This run uses the ASAP7 PDK with modified .lib files. The gates' delay, capacitance and power values were changed, so the results differ from those of the original ASAP7. The other PDK files (.lef, .gds, wire RC) are unchanged.

===== src/rtl/led_source_sched.sv =====
// led_source_sched: picks which pattern source drives the 16 front-panel LEDs.
// Fixed priority ERR > OVR > NOLINK > CYLON > LOGIC, minimum dwell per source,
// blanking on every non-error switch, and the slow-control override handshake.
`timescale 1ns/1ps

module led_source_sched #(
  parameter int unsigned DWELL_CYCLES = 4000000,
  parameter int unsigned BLANK_CYCLES = 400000,
  parameter int unsigned CNT_WIDTH    = 23
) (
  input  logic        clock,
  input  logic        reset,
  input  logic        err_req,
  input  logic [15:0] err_led,
  input  logic        nolink_req,
  input  logic        fader_led,
  input  logic        cylon_req,
  input  logic [15:0] cylon_led,
  input  logic [15:0] logic_led,
  input  logic        ovr_req,
  input  logic [15:0] ovr_pattern,
  input  logic [23:0] ovr_cycles,
  output logic        ovr_busy,
  output logic        ovr_done,
  output logic        ovr_aborted,
  output logic [15:0] led_out,
  output logic [2:0]  src_sel,
  output logic [15:0] switch_count
);

  localparam logic [2:0] SRC_LOGIC  = 3'd0;
  localparam logic [2:0] SRC_CYLON  = 3'd1;
  localparam logic [2:0] SRC_NOLINK = 3'd2;
  localparam logic [2:0] SRC_OVR    = 3'd3;
  localparam logic [2:0] SRC_ERR    = 3'd4;

  localparam logic [0:0] ST_SHOW  = 1'b0;
  localparam logic [0:0] ST_BLANK = 1'b1;

  localparam logic [CNT_WIDTH-1:0] DWELL_MAX  = CNT_WIDTH'(DWELL_CYCLES);
  localparam logic [CNT_WIDTH-1:0] BLANK_LAST =
    (BLANK_CYCLES == 0) ? '0 : CNT_WIDTH'(BLANK_CYCLES - 1);
  localparam logic BLANK_EN = (BLANK_CYCLES != 0);

  logic [0:0]           state, state_n;
  logic [2:0]           cur, cur_n;
  logic [CNT_WIDTH-1:0] dwell_cnt, dwell_n;
  logic [CNT_WIDTH-1:0] blank_cnt, blank_n;
  logic [15:0]          led_n;
  logic [15:0]          switch_n;

  logic                 ovr_req_q;
  logic [23:0]          ovr_cnt, ovr_cnt_n;
  logic [15:0]          ovr_pat, ovr_pat_n;
  logic                 busy_n, done_n, abort_n;

  logic                 ovr_show_c, ovr_ending_c, ovr_live_c;
  logic [2:0]           want_c;

  assign src_sel = cur;

  // Wanted source; an override on its last displayed cycle no longer counts as active
  always_comb begin
    ovr_show_c   = ovr_busy && (state == ST_SHOW) && (cur == SRC_OVR);
    ovr_ending_c = ovr_show_c && (ovr_cnt == 24'd1);
    ovr_live_c   = ovr_busy && !ovr_ending_c;
    if (err_req)         want_c = SRC_ERR;
    else if (ovr_live_c) want_c = SRC_OVR;
    else if (nolink_req) want_c = SRC_NOLINK;
    else if (cylon_req)  want_c = SRC_CYLON;
    else                 want_c = SRC_LOGIC;
  end

  // Scheduler next state: dwell gating, blanking, immediate preemption by ERR
  always_comb begin
    state_n = state;
    cur_n   = cur;
    blank_n = blank_cnt;
    dwell_n = (dwell_cnt >= DWELL_MAX) ? dwell_cnt : dwell_cnt + CNT_WIDTH'(1);
    if (state == ST_SHOW) begin
      if ((want_c != cur) &&
          ((want_c == SRC_ERR) || (dwell_cnt >= DWELL_MAX) ||
           ((cur == SRC_OVR) && !ovr_live_c))) begin
        cur_n = want_c;
        if ((want_c == SRC_ERR) || !BLANK_EN) begin
          dwell_n = '0;
        end else begin
          state_n = ST_BLANK;
          blank_n = '0;
        end
      end
    end else begin
      dwell_n = '0;
      if (want_c == SRC_ERR) begin
        cur_n   = SRC_ERR;
        state_n = ST_SHOW;
      end else if (blank_cnt >= BLANK_LAST) begin
        cur_n   = want_c;
        state_n = ST_SHOW;
      end else begin
        blank_n = blank_cnt + CNT_WIDTH'(1);
      end
    end
    switch_n = ((cur_n != cur) && (switch_count != 16'hFFFF)) ?
               switch_count + 16'd1 : switch_count;
  end

  // LED drive for the next cycle: dark while blanking, else the next source's pattern
  always_comb begin
    led_n = '0;
    if (state_n == ST_SHOW) begin
      case (cur_n)
        SRC_LOGIC:  led_n = logic_led;
        SRC_CYLON:  led_n = cylon_led;
        SRC_NOLINK: led_n = {16{fader_led}};
        SRC_OVR:    led_n = ovr_pat;
        SRC_ERR:    led_n = err_led;
        default:    led_n = '0;
      endcase
    end
  end

  // Override handshake: accept on rising edge, count displayed cycles, abort on error
  always_comb begin
    busy_n    = ovr_busy;
    ovr_cnt_n = ovr_cnt;
    ovr_pat_n = ovr_pat;
    done_n    = 1'b0;
    abort_n   = 1'b0;
    if (ovr_busy) begin
      if (err_req) begin
        busy_n  = 1'b0;
        done_n  = 1'b1;
        abort_n = 1'b1;
      end else if (ovr_show_c) begin
        ovr_cnt_n = ovr_cnt - 24'd1;
        if (ovr_ending_c) begin
          busy_n = 1'b0;
          done_n = 1'b1;
        end
      end
    end else if (ovr_req && !ovr_req_q && !err_req) begin
      if (ovr_cycles == 24'd0) begin
        done_n  = 1'b1;
        abort_n = 1'b1;
      end else begin
        busy_n    = 1'b1;
        ovr_cnt_n = ovr_cycles;
        ovr_pat_n = ovr_pattern;
      end
    end
  end

  // Scheduler registers; dwell starts satisfied so the first request switches at once
  always_ff @(posedge clock or negedge reset) begin
    if (!reset) begin
      state        <= ST_SHOW;
      cur          <= SRC_LOGIC;
      dwell_cnt    <= DWELL_MAX;
      blank_cnt    <= '0;
      led_out      <= '0;
      switch_count <= '0;
    end else begin
      state        <= state_n;
      cur          <= cur_n;
      dwell_cnt    <= dwell_n;
      blank_cnt    <= blank_n;
      led_out      <= led_n;
      switch_count <= switch_n;
    end
  end

  // Override registers
  always_ff @(posedge clock or negedge reset) begin
    if (!reset) begin
      ovr_req_q   <= 1'b0;
      ovr_busy    <= 1'b0;
      ovr_done    <= 1'b0;
      ovr_aborted <= 1'b0;
      ovr_cnt     <= '0;
      ovr_pat     <= '0;
    end else begin
      ovr_req_q   <= ovr_req;
      ovr_busy    <= busy_n;
      ovr_done    <= done_n;
      ovr_aborted <= abort_n;
      ovr_cnt     <= ovr_cnt_n;
      ovr_pat     <= ovr_pat_n;
    end
  end

endmodule


===== config.mk =====
export PLATFORM = asap7
export DESIGN_NAME = led_source_sched
export DESIGN_NICKNAME = d
export VERILOG_FILES = /design/src/rtl/led_source_sched.sv
export SDC_FILE = /design/constraint.sdc
export NUM_CORES = 1
export LEC_CHECK = 0
export BC_NLDM_LIB_FILES = /design/modified/asap7sc7p5t_AO_RVT_FF_nldm_211120.lib /design/modified/asap7sc7p5t_INVBUF_RVT_FF_nldm_220122.lib /design/modified/asap7sc7p5t_OA_RVT_FF_nldm_211120.lib /design/modified/asap7sc7p5t_SIMPLE_RVT_FF_nldm_211120.lib /design/modified/asap7sc7p5t_SEQ_RVT_FF_nldm_220123.lib
export BUFFER_PORTS_ARGS = -buffer_cell BUFx2_ASAP7_75t_R
export CAP_MARGIN = 20
export CELL_PAD_IN_SITES_DETAIL_PLACEMENT = 2
export CELL_PAD_IN_SITES_GLOBAL_PLACEMENT = 2
export CORE_ASPECT_RATIO = 0.75
export CORE_MARGIN = 1.2
export CORE_UTILIZATION = 39
export CORNER = BC
export CTS_CLUSTER_SIZE = 12
export DETAILED_ROUTE_END_ITERATION = 8
export PLACE_DENSITY = 0.92
export SLEW_MARGIN = 20
export SYNTH_ARGS = -nofsm -noshare
export SYNTH_HDL_FRONTEND = slang
export SYNTH_SLANG_ARGS = --single-unit

===== constraint.sdc =====
# times in ps, capacitances in fF
create_clock -name clock -period 605 [get_ports clock]
set_input_delay 90.75 -clock clock [delete_from_list [all_inputs] [get_ports clock]]
set_output_delay 90.75 -clock clock [all_outputs]
set_load 0.5 [all_outputs]

===== asap7_excerpts/config.mk =====
# Some lines of asap7/config.mk
# A value set with ?= is a default, which the design's own settings replace.
export DONT_USE_CELLS          = *x1p*_ASAP7* *xp*_ASAP7*
export DONT_USE_CELLS          += SDF* ICG*
export MIN_ROUTING_LAYER       ?= M2
export MIN_CLK_ROUTING_LAYER   ?= M4
export MAX_ROUTING_LAYER       ?= M7

===== asap7_excerpts/tech.lef =====
# Some lines of asap7/lef/asap7_tech_1x_201209.lef
LAYER M1
  TYPE ROUTING ;
  DIRECTION VERTICAL ;
  PITCH 0.036 ;
  WIDTH 0.018 ;
END M1
LAYER M2
  TYPE ROUTING ;
  DIRECTION HORIZONTAL ;
  WIDTH 0.018 ;
  PITCH 0.045 0.036 ;
END M2
LAYER M3
  TYPE ROUTING ;
  DIRECTION VERTICAL ;
  PITCH 0.036 ;
  WIDTH 0.018 ;
END M3
LAYER M4
  TYPE ROUTING ;
  DIRECTION HORIZONTAL ;
  PITCH 0.048 ;
  WIDTH 0.024 ;
END M4
LAYER M5
  TYPE ROUTING ;
  DIRECTION VERTICAL ;
  PITCH 0.048 ;
  WIDTH 0.024 ;
END M5
LAYER M6
  TYPE ROUTING ;
  DIRECTION HORIZONTAL ;
  PITCH 0.064 ;
  WIDTH 0.032 ;
END M6
LAYER M7
  TYPE ROUTING ;
  DIRECTION VERTICAL ;
  PITCH 0.064 ;
  WIDTH 0.032 ;
  TYPE ROUTING ;
  DIRECTION VERTICAL ;
END M7
# Some lines of asap7/lef/asap7sc7p5t_28_R_1x_220121a.lef
SITE asap7sc7p5t
  CLASS CORE ;
  SIZE 0.054 BY 0.270 ;
END asap7sc7p5t

===== asap7_excerpts/setRC.tcl =====
# Some lines of asap7/setRC.tcl
# Resistance in kohm and capacitance in fF, per um of wire. Final timing uses extracted values instead.
set_layer_rc -layer M2 -resistance 4.62311E-02 -capacitance 1.84542E-01
set_layer_rc -layer M3 -resistance 3.63251E-02 -capacitance 1.53955E-01
set_layer_rc -layer M4 -resistance 2.03083E-02 -capacitance 1.89434E-01
set_layer_rc -layer M5 -resistance 1.93005E-02 -capacitance 1.71593E-01
set_layer_rc -layer M6 -resistance 1.18619E-02 -capacitance 1.76146E-01
set_layer_rc -layer M7 -resistance 1.25311E-02 -capacitance 1.47030E-01
set_wire_rc -signal -resistance 3.23151E-02 -capacitance 1.73323E-01
set_wire_rc -clock -resistance 5.13971E-02 -capacitance 1.44549E-01

===== asap7_excerpts/modified/cells.lib =====
/* modified .lib (not the original values) */
/* Excerpt of the modified library that the flow read. It holds, for a selection of cell families,
   the type with the most instances after synthesis (run 1). It also covers part of the worst setup
   path after synthesis (run 1). Some of that path's arcs have their delay table, with only the
   index points near the path's slews and loads. Further tables are examples, with their first few
   index points only. Units and nominal conditions, the same in each file, are given once. Other
   cells, attributes and tables are omitted. */
/* /design/modified/asap7sc7p5t_AO_RVT_FF_nldm_211120.lib (modified) */
library (asap7sc7p5t_AO_RVT_FF_nldm_211120) {
  delay_model : table_lookup;
  capacitive_load_unit (1,ff);
  leakage_power_unit : "1pW";
  time_unit : "1ps";
  voltage_unit : "1V";
  input_threshold_pct_fall : 50;
  input_threshold_pct_rise : 50;
  nom_voltage : 0.77;
  output_threshold_pct_fall : 50;
  output_threshold_pct_rise : 50;
  slew_lower_threshold_pct_fall : 10;
  slew_lower_threshold_pct_rise : 10;
  slew_upper_threshold_pct_fall : 90;
  slew_upper_threshold_pct_rise : 90;
  lu_table_template (delay_template_7x7_x1) {
    variable_1 : input_net_transition;
    variable_2 : total_output_net_capacitance;
  }
  power_lut_template (power_template_7x7_x1) {
    variable_1 : input_transition_time;
    variable_2 : total_output_net_capacitance;
  }
  cell (AO21x1_ASAP7_75t_R) {
    area : 0.08748;
    leakage_power () {
      value : 98.4181;
    }
    pin (Y) {
      direction : output;
      function : "(A1 * A2) + (B)";
      max_capacitance : 46.08;
      timing () {
        related_pin : "A1";
        timing_sense : positive_unate;
        timing_type : combinational;
        cell_rise (delay_template_7x7_x1) {
          index_1 ("5, 10");
          index_2 ("0.72, 1.44");
          values ( \
            "13.1669, 15.5959", \
            "14.1044, 16.5374" \
          );
        }
      }
      internal_power () {
        related_pin : "B";
        when : "(!A1 * !A2)";
        rise_power (power_template_7x7_x1) {
          index_1 ("5, 10, 20");
          index_2 ("0.72, 1.44, 2.88");
          values ( \
            "0.194318, 0.20346, 0.211388", \
            "0.184988, 0.19251, 0.200716", \
            "0.179525, 0.186344, 0.195009" \
          );
        }
      }
    }
    pin (A1) {
      direction : input;
      capacitance : 0.446406;
    }
    pin (A2) {
      direction : input;
      capacitance : 0.456605;
    }
    pin (B) {
      direction : input;
      capacitance : 0.456813;
    }
  }
}
/* /design/modified/asap7sc7p5t_INVBUF_RVT_FF_nldm_220122.lib (modified) */
library (asap7sc7p5t_INVBUF_RVT_FF_nldm_211120) {
  lu_table_template (delay_template_7x7_x1) {
    variable_1 : input_net_transition;
    variable_2 : total_output_net_capacitance;
  }
  cell (BUFx2_ASAP7_75t_R) {
    area : 0.0729;
    leakage_power () {
      value : 73.9318;
    }
    pin (Y) {
      direction : output;
      function : "A";
      max_capacitance : 92.16;
      timing () {
        related_pin : "A";
        timing_sense : positive_unate;
        timing_type : combinational;
        cell_rise (delay_template_7x7_x1) {
          index_1 ("5, 10, 20");
          index_2 ("1.44, 2.88");
          values ( \
            "18.8645, 22.2643", \
            "21.1312, 24.5224", \
            "25.1483, 28.5183" \
          );
        }
      }
    }
    pin (A) {
      direction : input;
      capacitance : 0.530879;
    }
  }
  cell (INVx1_ASAP7_75t_R) {
    area : 0.04374;
    leakage_power () {
      value : 25.4406;
    }
    pin (Y) {
      direction : output;
      function : "!A";
      max_capacitance : 46.08;
      timing () {
        related_pin : "A";
        timing_sense : negative_unate;
        timing_type : combinational;
        cell_rise (delay_template_7x7_x1) {
          index_1 ("5, 10, 20");
          index_2 ("0.72, 1.44, 2.88");
          values ( \
            "6.79544, 9.37931, 14.439", \
            "8.72925, 11.5796, 16.6164", \
            "11.466, 15.2521, 21.2181" \
          );
        }
      }
    }
    pin (A) {
      direction : input;
      capacitance : 0.560647;
    }
  }
}
/* /design/modified/asap7sc7p5t_OA_RVT_FF_nldm_211120.lib (modified) */
library (asap7sc7p5t_OA_RVT_FF_nldm_211120) {
  lu_table_template (delay_template_7x7_x1) {
    variable_1 : input_net_transition;
    variable_2 : total_output_net_capacitance;
  }
  power_lut_template (power_template_7x7_x1) {
    variable_1 : input_transition_time;
    variable_2 : total_output_net_capacitance;
  }
  cell (OA21x2_ASAP7_75t_R) {
    area : 0.10206;
    leakage_power () {
      value : 111.289;
    }
    pin (Y) {
      direction : output;
      function : "(A1 * B) + (A2 * B)";
      max_capacitance : 92.16;
      internal_power () {
        related_pin : "B";
        when : "(!A1 * A2)";
        rise_power (power_template_7x7_x1) {
          index_1 ("5, 10");
          index_2 ("1.44, 2.88");
          values ( \
            "0.207834, 0.217452", \
            "0.202186, 0.211166" \
          );
        }
      }
    }
    pin (A1) {
      direction : input;
      capacitance : 0.618357;
    }
    pin (A2) {
      direction : input;
      capacitance : 0.64849;
    }
    pin (B) {
      direction : input;
      capacitance : 0.636321;
    }
  }
  cell (OAI21x1_ASAP7_75t_R) {
    area : 0.11664;
    pin (Y) {
      direction : output;
      function : "(!A1 * !A2) + (!B)";
      max_capacitance : 46.08;
      timing () {
        related_pin : "A1";
        timing_sense : negative_unate;
        timing_type : combinational;
        cell_fall (delay_template_7x7_x1) {
          index_1 ("10, 20, 40");
          index_2 ("5.76, 11.52");
          values ( \
            "23.6941, 39.7158", \
            "26.3479, 42.4694", \
            "31.1367, 48.08" \
          );
        }
      }
    }
    pin (A1) {
      direction : input;
      capacitance : 1.23921;
    }
    pin (A2) {
      direction : input;
      capacitance : 1.07892;
    }
    pin (B) {
      direction : input;
      capacitance : 1.37889;
    }
  }
}
/* /design/modified/asap7sc7p5t_SIMPLE_RVT_FF_nldm_211120.lib (modified) */
library (asap7sc7p5t_SIMPLE_RVT_FF_nldm_250407) {
  lu_table_template (delay_template_7x7) {
    variable_1 : input_net_transition;
    variable_2 : total_output_net_capacitance;
  }
  cell (AND2x2_ASAP7_75t_R) {
    area : 0.08748;
    cell_leakage_power : 62.1449;
    leakage_power () {
      value : 62.1449;
    }
    pin (Y) {
      direction : output;
      function : "(A * B)";
      max_capacitance : 92.16;
      timing () {
        related_pin : "B";
        timing_sense : positive_unate;
        timing_type : combinational;
        cell_rise (delay_template_7x7) {
          index_1 ("5, 10, 20");
          index_2 ("1.44, 2.88");
          values ( \
            "23.1386, 27.1318", \
            "25.4518, 29.4276", \
            "29.6917, 33.6654" \
          );
        }
      }
    }
    pin (A) {
      direction : input;
      capacitance : 0.429801;
    }
    pin (B) {
      direction : input;
      capacitance : 0.438528;
    }
  }
  cell (NAND2x1_ASAP7_75t_R) {
    area : 0.08748;
    cell_leakage_power : 83.246;
    leakage_power () {
      value : 83.246;
    }
    pin (Y) {
      direction : output;
      function : "(!A) + (!B)";
      max_capacitance : 46.08;
      timing () {
        related_pin : "A";
        timing_sense : negative_unate;
        timing_type : combinational;
        cell_rise (delay_template_7x7) {
          index_1 ("5, 10");
          index_2 ("0.72, 1.44");
          values ( \
            "9.69368, 12.1965", \
            "11.7425, 14.2603" \
          );
        }
      }
    }
    pin (A) {
      direction : input;
      capacitance : 0.960292;
    }
    pin (B) {
      direction : input;
      capacitance : 0.961689;
    }
  }
  cell (NOR2x1_ASAP7_75t_R) {
    area : 0.08748;
    cell_leakage_power : 47.2491;
    leakage_power () {
      value : 47.2491;
    }
    pin (Y) {
      direction : output;
      function : "(!A * !B)";
      max_capacitance : 46.08;
      timing () {
        related_pin : "A";
        timing_sense : negative_unate;
        timing_type : combinational;
        cell_rise (delay_template_7x7) {
          index_1 ("5, 10, 20");
          index_2 ("0.72, 1.44");
          values ( \
            "9.33562, 11.9348", \
            "11.0125, 13.6947", \
            "13.1729, 16.3707" \
          );
        }
      }
    }
    pin (A) {
      direction : input;
      capacitance : 0.827974;
    }
    pin (B) {
      direction : input;
      capacitance : 0.839184;
    }
  }
  cell (OR2x2_ASAP7_75t_R) {
    area : 0.08748;
    pin (Y) {
      direction : output;
      function : "(A) + (B)";
      max_capacitance : 92.16;
      timing () {
        related_pin : "B";
        timing_sense : positive_unate;
        timing_type : combinational;
        cell_fall (delay_template_7x7) {
          index_1 ("20, 40");
          index_2 ("1.44, 2.88, 5.76");
          values ( \
            "28.8354, 32.2241, 37.9356", \
            "35.2446, 38.7568, 44.5731" \
          );
        }
      }
    }
    pin (A) {
      direction : input;
      capacitance : 0.43633;
    }
    pin (B) {
      direction : input;
      capacitance : 0.434752;
    }
  }
  cell (OR3x1_ASAP7_75t_R) {
    area : 0.08748;
    cell_leakage_power : 58.2454;
    leakage_power () {
      value : 58.2454;
    }
    pin (Y) {
      direction : output;
      function : "(A) + (B) + (C)";
      max_capacitance : 46.08;
    }
    pin (A) {
      direction : input;
      capacitance : 0.496808;
    }
    pin (B) {
      direction : input;
      capacitance : 0.466022;
    }
    pin (C) {
      direction : input;
      capacitance : 0.491164;
    }
  }
  cell (TIEHIx1_ASAP7_75t_R) {
    area : 0.04374;
    cell_leakage_power : 1.08106;
    leakage_power () {
      value : 1.08106;
    }
    pin (H) {
      direction : output;
      function : "1";
    }
  }
  cell (XNOR2x2_ASAP7_75t_R) {
    area : 0.16038;
    cell_leakage_power : 137.385;
    leakage_power () {
      value : 137.385;
    }
    pin (Y) {
      direction : output;
      function : "(A * B) + (!A * !B)";
      max_capacitance : 92.16;
    }
    pin (A) {
      direction : input;
      capacitance : 0.930726;
    }
    pin (B) {
      direction : input;
      capacitance : 0.872332;
    }
  }
  cell (XOR2x2_ASAP7_75t_R) {
    area : 0.16038;
    pin (Y) {
      direction : output;
      function : "(A * !B) + (!A * B)";
      max_capacitance : 92.16;
      timing () {
        related_pin : "B";
        timing_sense : non_unate;
        timing_type : combinational;
        cell_rise (delay_template_7x7) {
          index_1 ("20, 40");
          index_2 ("1.44, 2.88, 5.76");
          values ( \
            "44.7966, 48.9416, 56.0064", \
            "51.7941, 55.9206, 62.9763" \
          );
        }
      }
    }
    pin (A) {
      direction : input;
      capacitance : 0.85641;
    }
    pin (B) {
      direction : input;
      capacitance : 0.930296;
    }
  }
}
/* /design/modified/asap7sc7p5t_SEQ_RVT_FF_nldm_220123.lib (modified) */
library (asap7sc7p5t_SEQ_RVT_FF_nldm_220123) {
  lu_table_template (delay_template_7x7) {
    variable_1 : input_net_transition;
    variable_2 : total_output_net_capacitance;
  }
  power_lut_template (passive_power_template_7x1) {
    variable_1 : input_transition_time;
  }
  cell (DFFASRHQNx1_ASAP7_75t_R) {
    area : 0.37908;
    leakage_power () {
      value : 110.589;
    }
    pin (QN) {
      direction : output;
      function : "IQN";
      max_capacitance : 46.08;
      timing () {
        related_pin : "CLK";
        timing_sense : non_unate;
        timing_type : rising_edge;
        cell_rise (delay_template_7x7) {
          index_1 ("5, 10");
          index_2 ("1.44, 2.88, 5.76");
          values ( \
            "47.7614, 54.6404, 66.0604", \
            "49.5612, 56.4434, 67.8611" \
          );
        }
      }
    }
    pin (CLK) {
      direction : input;
      capacitance : 0.33208;
      internal_power () {
        when : "(!D * !RESETN * !SETN * !QN)";
        rise_power (passive_power_template_7x1) {
          index_1 ("5, 10, 20");
          values ( \
            "0.398055, 0.392295, 0.386717" \
          );
        }
      }
    }
    pin (D) {
      direction : input;
      capacitance : 0.411463;
    }
    pin (RESETN) {
      direction : input;
      capacitance : 0.52992;
    }
    pin (SETN) {
      direction : input;
      capacitance : 0.768544;
    }
    ff (IQN,IQNN) {
      clear : "!SETN";
      clocked_on : "CLK";
      next_state : "!D";
      preset : "!RESETN";
    }
  }
}

# results with the modified .lib
* Cells and area after synthesis (run 1), for the excerpt's cell types
** Instances and area
- DFFASRHQNx1 :: count 126, area 47.764 um^2
- AO21x1 :: count 60, area 5.249 um^2
- INVx1 :: count 54, area 2.362 um^2
- AND2x2 :: count 48, area 4.199 um^2
- OA21x2 :: count 45, area 4.593 um^2
- OR3x1 :: count 36, area 3.149 um^2
- NOR2x1 :: count 34, area 2.974 um^2
- BUFx2 :: count 31, area 2.260 um^2
- NAND2x1 :: count 19, area 1.662 um^2
- OAI21x1 :: count 16, area 1.866 um^2
- OR2x2 :: count 15, area 1.312 um^2
- XNOR2x2 :: count 11, area 1.764 um^2
- XOR2x2 :: count 11, area 1.764 um^2
- TIEHIx1 :: count 1, area 0.044 um^2
- other types (21) :: count 207, area 24.305 um^2
- all cells :: count 714, area 105.268 um^2

* Cell delays on the worst setup path before layout (run 1)
OpenSTA, ideal clock, no wires.
** Start of the path
- Path type :: register -> register
- Launch clock arrival :: 0.0 ps
** Arc by arc
- DFFASRHQNx1 :: pins CLK->QN, edges rise->rise, input slew 0.0 ps, fanout 6, load capacitance 3.93 fF, arc delay 57.0 ps, arrival at the output 57.0 ps
- AND3x1 :: pins B->Y, edges rise->rise, input slew 39.4 ps, fanout 1, load capacitance 0.57 fF, arc delay 34.4 ps, arrival at the output 91.4 ps
- OA211x2 :: pins A2->Y, edges rise->rise, input slew 14.1 ps, fanout 1, load capacitance 1.24 fF, arc delay 29.0 ps, arrival at the output 120.4 ps
- OAI21x1 :: pins A1->Y, edges rise->fall, input slew 14.0 ps, fanout 10, load capacitance 8.03 fF, arc delay 31.1 ps, arrival at the output 151.5 ps
- OR4x1 :: pins D->Y, edges fall->fall, input slew 58.7 ps, fanout 3, load capacitance 1.85 fF, arc delay 50.2 ps, arrival at the output 201.7 ps
- OR2x2 :: pins B->Y, edges fall->fall, input slew 22.8 ps, fanout 6, load capacitance 3.88 fF, arc delay 35.1 ps, arrival at the output 236.9 ps
- OR4x1 :: pins C->Y, edges fall->fall, input slew 19.7 ps, fanout 4, load capacitance 2.86 fF, arc delay 48.8 ps, arrival at the output 285.7 ps
- OR5x1 :: pins D->Y, edges fall->fall, input slew 29.3 ps, fanout 3, load capacitance 1.85 fF, arc delay 55.0 ps, arrival at the output 340.6 ps
- OR5x1 :: pins E->Y, edges fall->fall, input slew 24.4 ps, fanout 5, load capacitance 3.44 fF, arc delay 61.6 ps, arrival at the output 402.2 ps
- XOR2x2 :: pins B->Y, edges fall->rise, input slew 35.5 ps, fanout 1, load capacitance 0.44 fF, arc delay 47.3 ps, arrival at the output 449.6 ps
- AND2x2 :: pins B->Y, edges rise->rise, input slew 10.2 ps, fanout 1, load capacitance 0.41 fF, arc delay 22.7 ps, arrival at the output 472.3 ps
** At the end point
- Arrival time :: 472.3 ps
- Data required time :: 587.4 ps
- Slack :: 115.1 ps

# results with the modified .lib
==> reports/qor.yml, run 1 <==
r2r_slack_ps: 65
via_per_inst: 7.41
startpoint: "ovr_busy$_DFF_PN0_"
start_util_pct: 39.7
cellPowerDensity_nw_per_um2: 10500
port_buffers: 132
syn_avg_cell_area_um2: 0.147
tightest_slew_ps: 217
path_clk_slew_ps: 15
core_um2: 265
crit_path_end_kind: "flop"
crit_path_start_kind: "flop"
first_pass_iters: 4
setup_viol: 0
synth.distinct_cells: 35
die_area_um2: 355
clk_latency_ps: 92
drive_gt1_share_pct: 31.9
layout_commonest_cell: "BUFx2"
reg2reg_from: "ovr_busy$_DFF_PN0_"
rsz0062_at_grt: "false"
max_freq_mhz: 1850
cts_tree: "done"
cp.arrival_ps: 614
worst_clock_skew_ps: 4.96
grt_pass1_wl_mm: 4.21
fillers: 1697
crit_fanout: 54
max_cap_violations: 0
period_share_pct: 89.3
worst_ep_required_time_ps: 678
grt.total_usage_pct: 9.29
post-place-ws_ps: 68.3
hold_violations: 0
gp_congestion: 0.548
multiInputGateArea_um2: 51.9
wl_mm: 2.71
max_slew_margin_pct: 32.0
finalMaxSlewViolations: 0
chipHeight_um: 16.6
dp_hpwl_mm: 2.04
overflow: 0
grt_pass1_vias: 7678
yosys_warnings: 1
power.leakage_nw: 50.6
ioPinCount: 133
worstSetupPathType: "reg -> reg"
antenna_cells: 0
finalWorstSetupSlack_ps: 64.9
wire_per_inst_um: 2.52
status: "finished clean"
regArea_um2: 47.8
final_cell_mix: "BUFx2, DFFASRHQNx1, TIEHIx1, AO21x1, INVx1"
reg2reg_depth: 12
synth_flop_cell: "DFFASRHQNx1"
ys_seq_elements: 126
cts_buffers: 17
drtIter0Drc: 162
ys_async_sr_fraction_pct: 100
synthToLayoutAreaGrowth_pct: 19.8
period_needed_ps: 540
power.total_mw: 1.32
grt_max_degree: 55
h-tree-depth: 4
syn-instance-count: 714
rows: 52
die_w_um: 21.4
cts_sinks: 126
drc: 0
ant_nets: 0
rr_endpoint: "led_out[15]$_DFF_PN0_"
hold_ws_ps: 8.92
fin_tns_setup_ps: 0
cts_root_buf: "BUFx4"
nNetsFinal: 1056
netlist_area_um2: 105
seq_area_frac_synth_pct: 45.4
vdd_drop_max_mv: 2.76
num_vias: 7977
hold_class: "in -> async"
ctsLongestPathBuffers: 2
report_power, final:
part / leakage (nW) / switching [mW] / internal, mW / total (mW)
Clock: 3.76 / 0.102 / 0.259 / 0.361
Combinational: 38.8 / 0.201 / 0.267 / 0.468
Sequential: 8.02 / 0.0691 / 0.427 / 0.496
flip-flops by register name (all words and copies together) (netlist names):
name and count:
dwell_cnt 23, blank_cnt 23, ovr_req_q 1, ovr_cnt 24, state 1, switch_count 16, ovr_done 1, ovr_pat 16
ovr_busy 1, led_out 16, src_sel 3, ovr_aborted 1
cell families (layout without fill, tap and decap cells):
logic type / count (synthesis) / in the layout / share of synthesized area [%]
xor gates and xnor gates: 27 / 27 / 4.18
buffers and inverters: 94 / 227 / 5.25
and+or+nand+nor: 246 / 246 / 21.6
DFF: 126 / 126 / 45.4
AOI/OAI and AO/OA: 220 / 220 / 23.5
other: 1 / 126 / 0.0416
metal layers:
metal	vias up	wire length [um]	track usage (%)
M7	-	0	0
M6	0	0	0
M5	0	58	1.93
M4	67	329	5.10
M3	463	1240	17.0
M2	4549	1080	21.8
M1	2898	-	-
timing repair:
| item | CTS | global route |
|---|---|---|
| resized for setup | 0 | 0 |
| setup buffers | 0 | 0 |
| hold endpoints to repair | 0 | 1 |
| hold buffers | 0 | 1 |
worst max-delay path: stages, from the launching register on:
cell	delay [ps]
DFFASRHQNx1	53
BUFx3	68
OR2x2	58
AND2x2	31
AO221x1	21
AO221x1	27
OR3x1	37
AOI21x1	11
OA21x2	28
INVx2	14
OR2x2	64
AOI21x1	65
OA21x2	36
worst max path at each step:
| stage | endpoint | slack (ps) |
|---|---|---|
| floorplan | dwell_cnt[19]$_DFF_PN1_ | 115 |
| finish | led_out[15]$_DFF_PN0_ | 65 |
| detailed placement | led_out[6]$_DFF_PN0_ | 68 |
| global route | led_out[3]$_DFF_PN0_ | 47 |
| global placement | led_out[14]$_DFF_PN0_ | 76 |
| CTS | led_out[9]$_DFF_PN0_ | 66 |
area by class of cell:
cell class              instances  area share, %
multi-input cells             493           41.2
flip-flops and latches        126           37.9
repair buffers                141           8.35
tie cells                     126           4.37
clock buffers                  29           3.80
well taps                     104           2.40
inverters                      56           1.97
clock inverters                 1         0.0694
cells in the mapped netlist (3+ instances only):
master       number  share of area [%]
OR5x1            12                1.3
AND5x1            4               0.44
OR3x1            36                3.0
BUFx2            31                2.1
XNOR2x2          11                1.7
AO21x1           60                5.0
NAND2x1          19                1.6
AO221x1           7               0.97
OA211x2           6               0.66
BUFx6f            3               0.42
NOR2x1           34                2.8
AND3x1           42                3.5
INVx1            54                2.2
AOI22x1           3               0.42
BUFx3             4               0.33
OAI21x1          16                1.8
DFFASRHQNx1     126                 45
AO32x1            3               0.33
OA21x2           45                4.4
AOI21x1          44                4.9
AND4x1           13                1.3
AND2x2           48                4.0
XNOR2x1           5               0.83
OR2x2            15                1.2
OAI22x1          29                4.0
OR4x1            19                1.8
AO22x1            3               0.37
XOR2x2           11                1.7
stage by stage:
step                instances  instance area, um2  util, %
finish                   1076                 126     47.5
global route             1076                 126     47.5
CTS                      1073                 126     47.4
detailed placement       1043                 121     45.6
global placement         1043                 121     45.6
floorplan                 839                 111        -
Note: power is estimated with default switching activity, not from simulation.
==> run 2, diff against run 1 <==
--- a/config.mk
+++ b/config.mk
@@ -16,7 +16,7 @@
 export CORNER = BC
 export CTS_CLUSTER_SIZE = 12
 export DETAILED_ROUTE_END_ITERATION = 8
-export PLACE_DENSITY = 0.92
+export PLACE_DENSITY = 0.9
 export SLEW_MARGIN = 20
 export SYNTH_ARGS = -nofsm -noshare
 export SYNTH_HDL_FRONTEND = slang
# results with the modified .lib
==> reports/qor.yml, run 2 (synthesis results as in run 1) <==
status: "finished clean"
ioPinCount: 133  # unchanged
largestRegisters: "ovr_cnt: 24 flops, blank_cnt: 23 flops, dwell_cnt: 23 flops"
largest-register: "ovr_cnt"
chipHeight_um: 16.6  # unchanged
max_cap_violations: 0  # unchanged
crit_path_end_kind: "flop"
fillers: 1684  # -0.77%
cts_resized: 0  # unchanged
rsz0062_at_grt: "false"
gp_congestion: 0.564  # +3.0%
synthToLayoutAreaGrowth_pct: 20.5
hold_violations: 0  # unchanged
wl_mm: 2.59  # -4.3%
h-tree-depth: 4  # unchanged
crit_fanout: 10  # -81%
worstSetupPathType: "reg -> reg"
dpl.cell_count: 1043  # unchanged
grt_pass1_wl_mm: 4.01  # -4.7%
rows: 52  # unchanged
cellPowerDensity_nw_per_um2: 10700  # +2.1%
post-place-ws_ps: 79.1  # +10.9 ps
final_cell_mix: "BUFx2, DFFASRHQNx1, TIEHIx1, AO21x1, INVx1"
power.leakage_nw: 51.2  # +1.2%
r2r_slack_ps: 71  # +6 ps
ant_nets: 0  # unchanged
cts_buffers: 17  # unchanged
finalNonFillerCells: 1077  # +0.093%
ctsLongestPathBuffers: 2  # unchanged
crit_path_start_kind: "flop"
wire_per_inst_um: 2.41  # -4.4%
period_share_pct: 88.2  # -1.0 points
die_area_um2: 355  # unchanged
holdBufCountCts: 0  # unchanged
period_needed_ps: 534  # -6.30 ps
grt.total_usage_pct: 8.79  # -0.50 points
worst_ep_required_time_ps: 680  # about the same
core_um2: 265  # unchanged
grt_pass1_vias: 7496  # -2.4%
grt_max_degree: 70  # +27%
hold_ws_ps: 5.70  # -3.22 ps
regArea_um2: 47.8  # unchanged
via_per_inst: 7.27  # -2.0%
worst_clock_skew_ps: 5.11  # +0.148 ps
tightest_slew_ps: 211  # -6.52 ps
drtIter0Drc: 240  # +48%
nNetsFinal: 1055  # -0.095%
multiInputGateArea_um2: 51.9  # unchanged
setup_viol: 0  # unchanged
port_buffers: 132  # unchanged
max_slew_margin_pct: 34.1  # +2.0 points
layout_commonest_cell: "BUFx2"
antenna_cells: 0  # unchanged
overflow: 0  # unchanged
dp_hpwl_mm: 1.90  # -6.5%
hold_class: "in -> reg"
cts_setup_buffers: 0  # unchanged
cts_tree: "done"
finalWorstSetupSlack_ps: 71.2  # +6.30 ps
largest_reg_flops: 24  # unchanged
num_vias: 7828  # -1.9%
max_freq_mhz: 1870  # +1.2%
reg2reg_depth: 10  # -2
cts_sinks: 126  # unchanged
cp.arrival_ps: 608  # -5 ps
whs_path_depth: 1
fin_tns_setup_ps: 0  # unchanged
drc: 0  # unchanged
vdd_drop_max_mv: 2.61  # -5.6%
path_clk_slew_ps: 15  # about the same
clk_latency_ps: 92  # about the same
first_pass_iters: 4  # unchanged
die_w_um: 21.4  # unchanged
start_util_pct: 39.7  # unchanged
finalMaxSlewViolations: 0  # unchanged
cts_root_buf: "BUFx4"
drive_gt1_share_pct: 32.0  # +0.070 points
[run 2: cell types whose count changed in the layout (fill, tap and decap cells not counted), sizes merged]
| cell | before | now |
|---|---|---|
| BUF | 170 | 164 |
| INV | 57 | 64 |
[run 2: power by group]
part | leakage [nW] | internal, mW | switching (mW)
sequential | 8.02 | 0.427 | 0.0695
clock | 4.43 | 0.285 | 0.116
combinational | 38.8 | 0.267 | 0.196
total | 51.2 | 0.979 | 0.381
[run 2: stage by stage]
stage / instance area, um2 / utilization [%] / power [mW]
floorplan: 111 / - / 0.862
global placement: 121 / 45.6 / 0.961
detailed placement: 121 / 45.6 / 0.968
CTS: 127 / 47.7 / 1.37
global route: 127 / 47.8 / 1.40
finish: 127 / 47.8 / 1.36
[run 2: worst max-delay path: stages (launching register included)]
cell and delay (ps):
DFFASRHQNx1 65, AND3x1 36, OA211x2 29, OAI21x1 36, OR4x1 55, OR2x2 38
OR4x1 54, OR5x1 59, OR5x1 66, XOR2x2 50, AND2x2 23
[run 2: cell type report]
cell class	instances	share of cell area (%)
multi-input cells	493	41.0
flip-flops and latches	126	37.7
repair buffers	140	8.24
tie cells	126	4.35
clock buffers	24	3.90
well taps	104	2.39
inverters	56	1.95
clock inverters	8	0.552
[run 2: final timing paths]
check | start | end
max in group asynchronous | reset | led_out[10]$_DFF_PN0_
min in group asynchronous | reset | switch_count[3]$_DFFE_PN0P_
worst min register to register | dwell_cnt[21]$_DFF_PN1_ | dwell_cnt[21]$_DFF_PN1_
worst max register to register | dwell_cnt[9]$_DFF_PN0_ | dwell_cnt[19]$_DFF_PN1_
worst min-delay path | ovr_req | ovr_req_q$_DFF_PN0_
worst max-delay path | dwell_cnt[9]$_DFF_PN0_ | dwell_cnt[19]$_DFF_PN1_
[run 2: per-layer routing]
| metal | vias up | global-route usage [%] | wire (um) |
|---|---|---|---|
| M1 | 2896 | - | - |
| M2 | 4437 | 21.2 | 1070 |
| M3 | 414 | 15.8 | 1170 |
| M4 | 81 | 4.33 | 283 |
| M5 | 0 | 2.15 | 69 |
| M6 | 0 | 0 | 0 |
| M7 | - | 0 | 0 |
==> run 3, diff against run 2 <==
--- a/config.mk
+++ b/config.mk
@@ -5,6 +5,7 @@
 export SDC_FILE = /design/constraint.sdc
 export NUM_CORES = 1
 export LEC_CHECK = 0
+export ABC_AREA = 1
 export BC_NLDM_LIB_FILES = /design/modified/asap7sc7p5t_AO_RVT_FF_nldm_211120.lib /design/modified/asap7sc7p5t_INVBUF_RVT_FF_nldm_220122.lib /design/modified/asap7sc7p5t_OA_RVT_FF_nldm_211120.lib /design/modified/asap7sc7p5t_SIMPLE_RVT_FF_nldm_211120.lib /design/modified/asap7sc7p5t_SEQ_RVT_FF_nldm_220123.lib
 export BUFFER_PORTS_ARGS = -buffer_cell BUFx2_ASAP7_75t_R
 export CAP_MARGIN = 20
# results with the modified .lib
==> reports/qor.yml, run 3 <==
crit_path_start_kind: "flop"
worst_clock_skew_ps: 5.56  # +0.442 ps
finalMaxSlewViolations: 0  # unchanged
wl_mm: 2.96  # +14%
synthSimpleGateAreaFrac_pct: 27.6  # +6.0 points
power.leakage_nw: 64.3  # +26%
drc: 0  # unchanged
h-tree-depth: 4  # unchanged
path_clk_slew_ps: 16  # about the same
ioPinCount: 133  # unchanged
dp_hpwl_mm: 2.22  # +16%
cts_setup_buffers: 0  # unchanged
ctsLongestPathBuffers: 2  # unchanged
die_area_um2: 410  # +15%
synth.distinct_cells: 42  # +20%
worst_ep_required_time_ps: 679  # about the same
hold_violations: 0  # unchanged
crit_fanout: 17  # +7
syn-instance-count: 949  # +33%
hold_class: "in -> reg"
die_w_um: 23.0  # +7.5%
max_freq_mhz: 2130  # +14%
m3_usage_pct: 17.0  # +1.2 points
drtIter0Drc: 139  # -42%
final_cell_mix: "INVx1, BUFx2, DFFASRHQNx1, TIEHIx1, NOR2x1"
tightest_slew_ps: 150  # -60.6 ps
synth_commonest_cells: "INVx1, DFFASRHQNx1, NOR2x1, NAND2x1, AOI21x1"
r2r_slack_ps: 136  # +64 ps
max_cap_violations: 0  # unchanged
chipHeight_um: 17.8  # +7.3%
first_pass_iters: 4  # unchanged
status: "finished clean"
rows: 56  # +7.7%
largest_reg_flops: 24  # unchanged
vdd_drop_max_mv: 2.66  # +2.0%
m4_usage_pct: 2.04  # -2.3 points
syn_avg_cell_area_um2: 0.131  # -11%
largest-register: "ovr_cnt"
start_util_pct: 39.9  # +0.26 points
seq_area_frac_synth_pct: 38.6  # -6.8 points
grt_pass1_vias: 8893  # +19%
period_share_pct: 77.6  # -11 points
synthToLayoutAreaGrowth_pct: 17.8
port_buffers: 132  # unchanged
grt.total_usage_pct: 8.80  # about the same
grt_most_used_layer: "M2"
netlist_area_um2: 124  # +18%
crit_path_end_kind: "flop"
yosys.area_share.xor_xnor_pct: 1.29  # -2.9 points
fin_tns_setup_ps: 0  # unchanged
cts_resized: 0  # unchanged
grt_max_degree: 91  # +30%
cts_root_buf: "BUFx4"
clk_latency_ps: 93  # about the same
antenna_cells: 0  # unchanged
wire_per_inst_um: 2.22  # -7.6%
synth_area_leaders: "DFFASRHQNx1, NOR2x1, AOI21x1"
ys_async_sr_fraction_pct: 100  # unchanged
worstSetupPathType: "reg -> reg"
cellPowerDensity_nw_per_um2: 9640  # -10%
holdBufCountCts: 0  # unchanged
synthDominantCellAreaShare_pct: 38.6  # -6.8 points
max_slew_margin_pct: 53.0  # +19 points
setup_viol: 0  # unchanged
cts_buffers: 17  # unchanged
cp.arrival_ps: 543  # -66 ps
largestRegisters: "ovr_cnt: 24 flops, blank_cnt: 23 flops, dwell_cnt: 23 flops"
synth_largest_area_cell: "DFFASRHQNx1"
period_needed_ps: 469  # -64.4 ps
ant_nets: 0  # unchanged
cts_tree: "done"
drive_gt1_share_pct: 22.0  # -9.9 points
yosys_warnings: 1  # unchanged
rsz0062_at_grt: "false"
synth.most_common_cell: "INVx1"
core_um2: 310  # +17%
ys_seq_elements: 126  # unchanged
gp_congestion: 0.536  # -5.0%
grt_pass1_wl_mm: 4.70  # +17%
num_vias: 9027  # +15%
nNetsFinal: 1299  # +23%
cts_sinks: 126  # unchanged
synth_fa_ha_area_share_pct: 0  # unchanged
m2_usage_pct: 21.4  # +0.16 points
via_per_inst: 6.79  # -6.5%
overflow: 0  # unchanged
synth_comb_area_leader: "simple AND/OR/NAND/NOR gates"
power.total_mw: 1.41  # +3.5%
synth_flop_cell: "DFFASRHQNx1"
synth_compound_area_share_pct: 23.0  # -0.54 points
layout_commonest_cell: "INVx1"
==> run 3: cell types whose count changed after synthesis, sizes merged, moves of 20 or more <==
cell	before	now
AOI211	1	21
OR3	36	0
AND2	48	21
AOI21	44	86
NAND3	2	24
OA21	45	23
NAND2	19	114
OAI22	29	2
INV	56	190
NOR2	34	121
==> run 3: path summary, 6_finish.rpt <==
kind / startpoint / to / cells after the start
worst max-delay path: ovr_cnt[13]$_DFFE_PN0P_ / switch_count[8]$_DFFE_PN0P_ / 15
min in group asynchronous: reset / dwell_cnt[10]$_DFF_PN0_ / 1
max in group asynchronous: reset / led_out[12]$_DFF_PN0_ / 4
worst min-delay path: err_led[9] / led_out[9]$_DFF_PN0_ / 3
worst min register to register: dwell_cnt[21]$_DFF_PN1_ / dwell_cnt[21]$_DFF_PN1_ / 1
worst max register to register: ovr_cnt[13]$_DFFE_PN0P_ / switch_count[8]$_DFFE_PN0P_ / 15
==> run 3: cell type report <==
| class | count | area, um2 |
|---|---|---|
| Fill cell | 2050 | 164 |
| Multi-Input combinational cell | 602 | 64.3 |
| Clock buffer | 26 | 5.04 |
| Clock inverter | 6 | 0.496 |
| Sequential cell | 126 | 47.8 |
| Tie cell | 126 | 5.51 |
| Inverter | 190 | 8.63 |
| Timing Repair Buffer | 141 | 10.9 |
| Tap cell | 112 | 3.27 |
==> run 3: cell families (layout without fill, tap and decap cells) <==
group	count (synthesis)	in the layout
and+or+nand+nor	348	348
xor gates and xnor gates	10	10
buffers and inverters	220	363
AOI/OAI and AO/OA	244	244
DFF	126	126
other	1	126
==> run 3: metal layers <==
layer / wire length, um / up-vias
M4: 198 / 94
M2: 1240 / 5124
M5: 115 / 0
M1: - / 3427
M6: 0 / 0
M3: 1400 / 382
M7: 0 / -
==> run 3: stage by stage <==
stage          setup WS, ps  std cells  area, um2  hold WS, ps  util (%)
5_1_grt                 110       1329        146         9.19      47.0
6_report                136       1329        146         15.1      47.0
2_1_floorplan           187       1074        129         41.2         -
4_1_cts                 133       1326        145         1.66      46.8
3_3_place_gp            126       1294        140         43.3      45.0
3_5_place_dp            121       1294        140         44.3      45.0
==> run 3: report_power, final <==
part           internal (mW)  switching [mW]  total, mW
registers              0.404          0.0514      0.456
clock network          0.285           0.113      0.398
logic                  0.260           0.294      0.553
total                  0.949           0.458       1.41
==> run 3: worst max-delay path, stage by stage, from the launching register on <==
cell         delay, ps
DFFASRHQNx1         63
NAND2x2             23
NOR2x1              22
NAND2x1             22
NOR2x1              23
AOI21x1             28
NOR2x2              24
NAND2x2             16
NAND2x2             14
AOI21x1             14
AOI21x1             12
AOI21x1             42
NAND2x2             51
NAND3x2             60
AOI21x1             15
NOR2x1              13
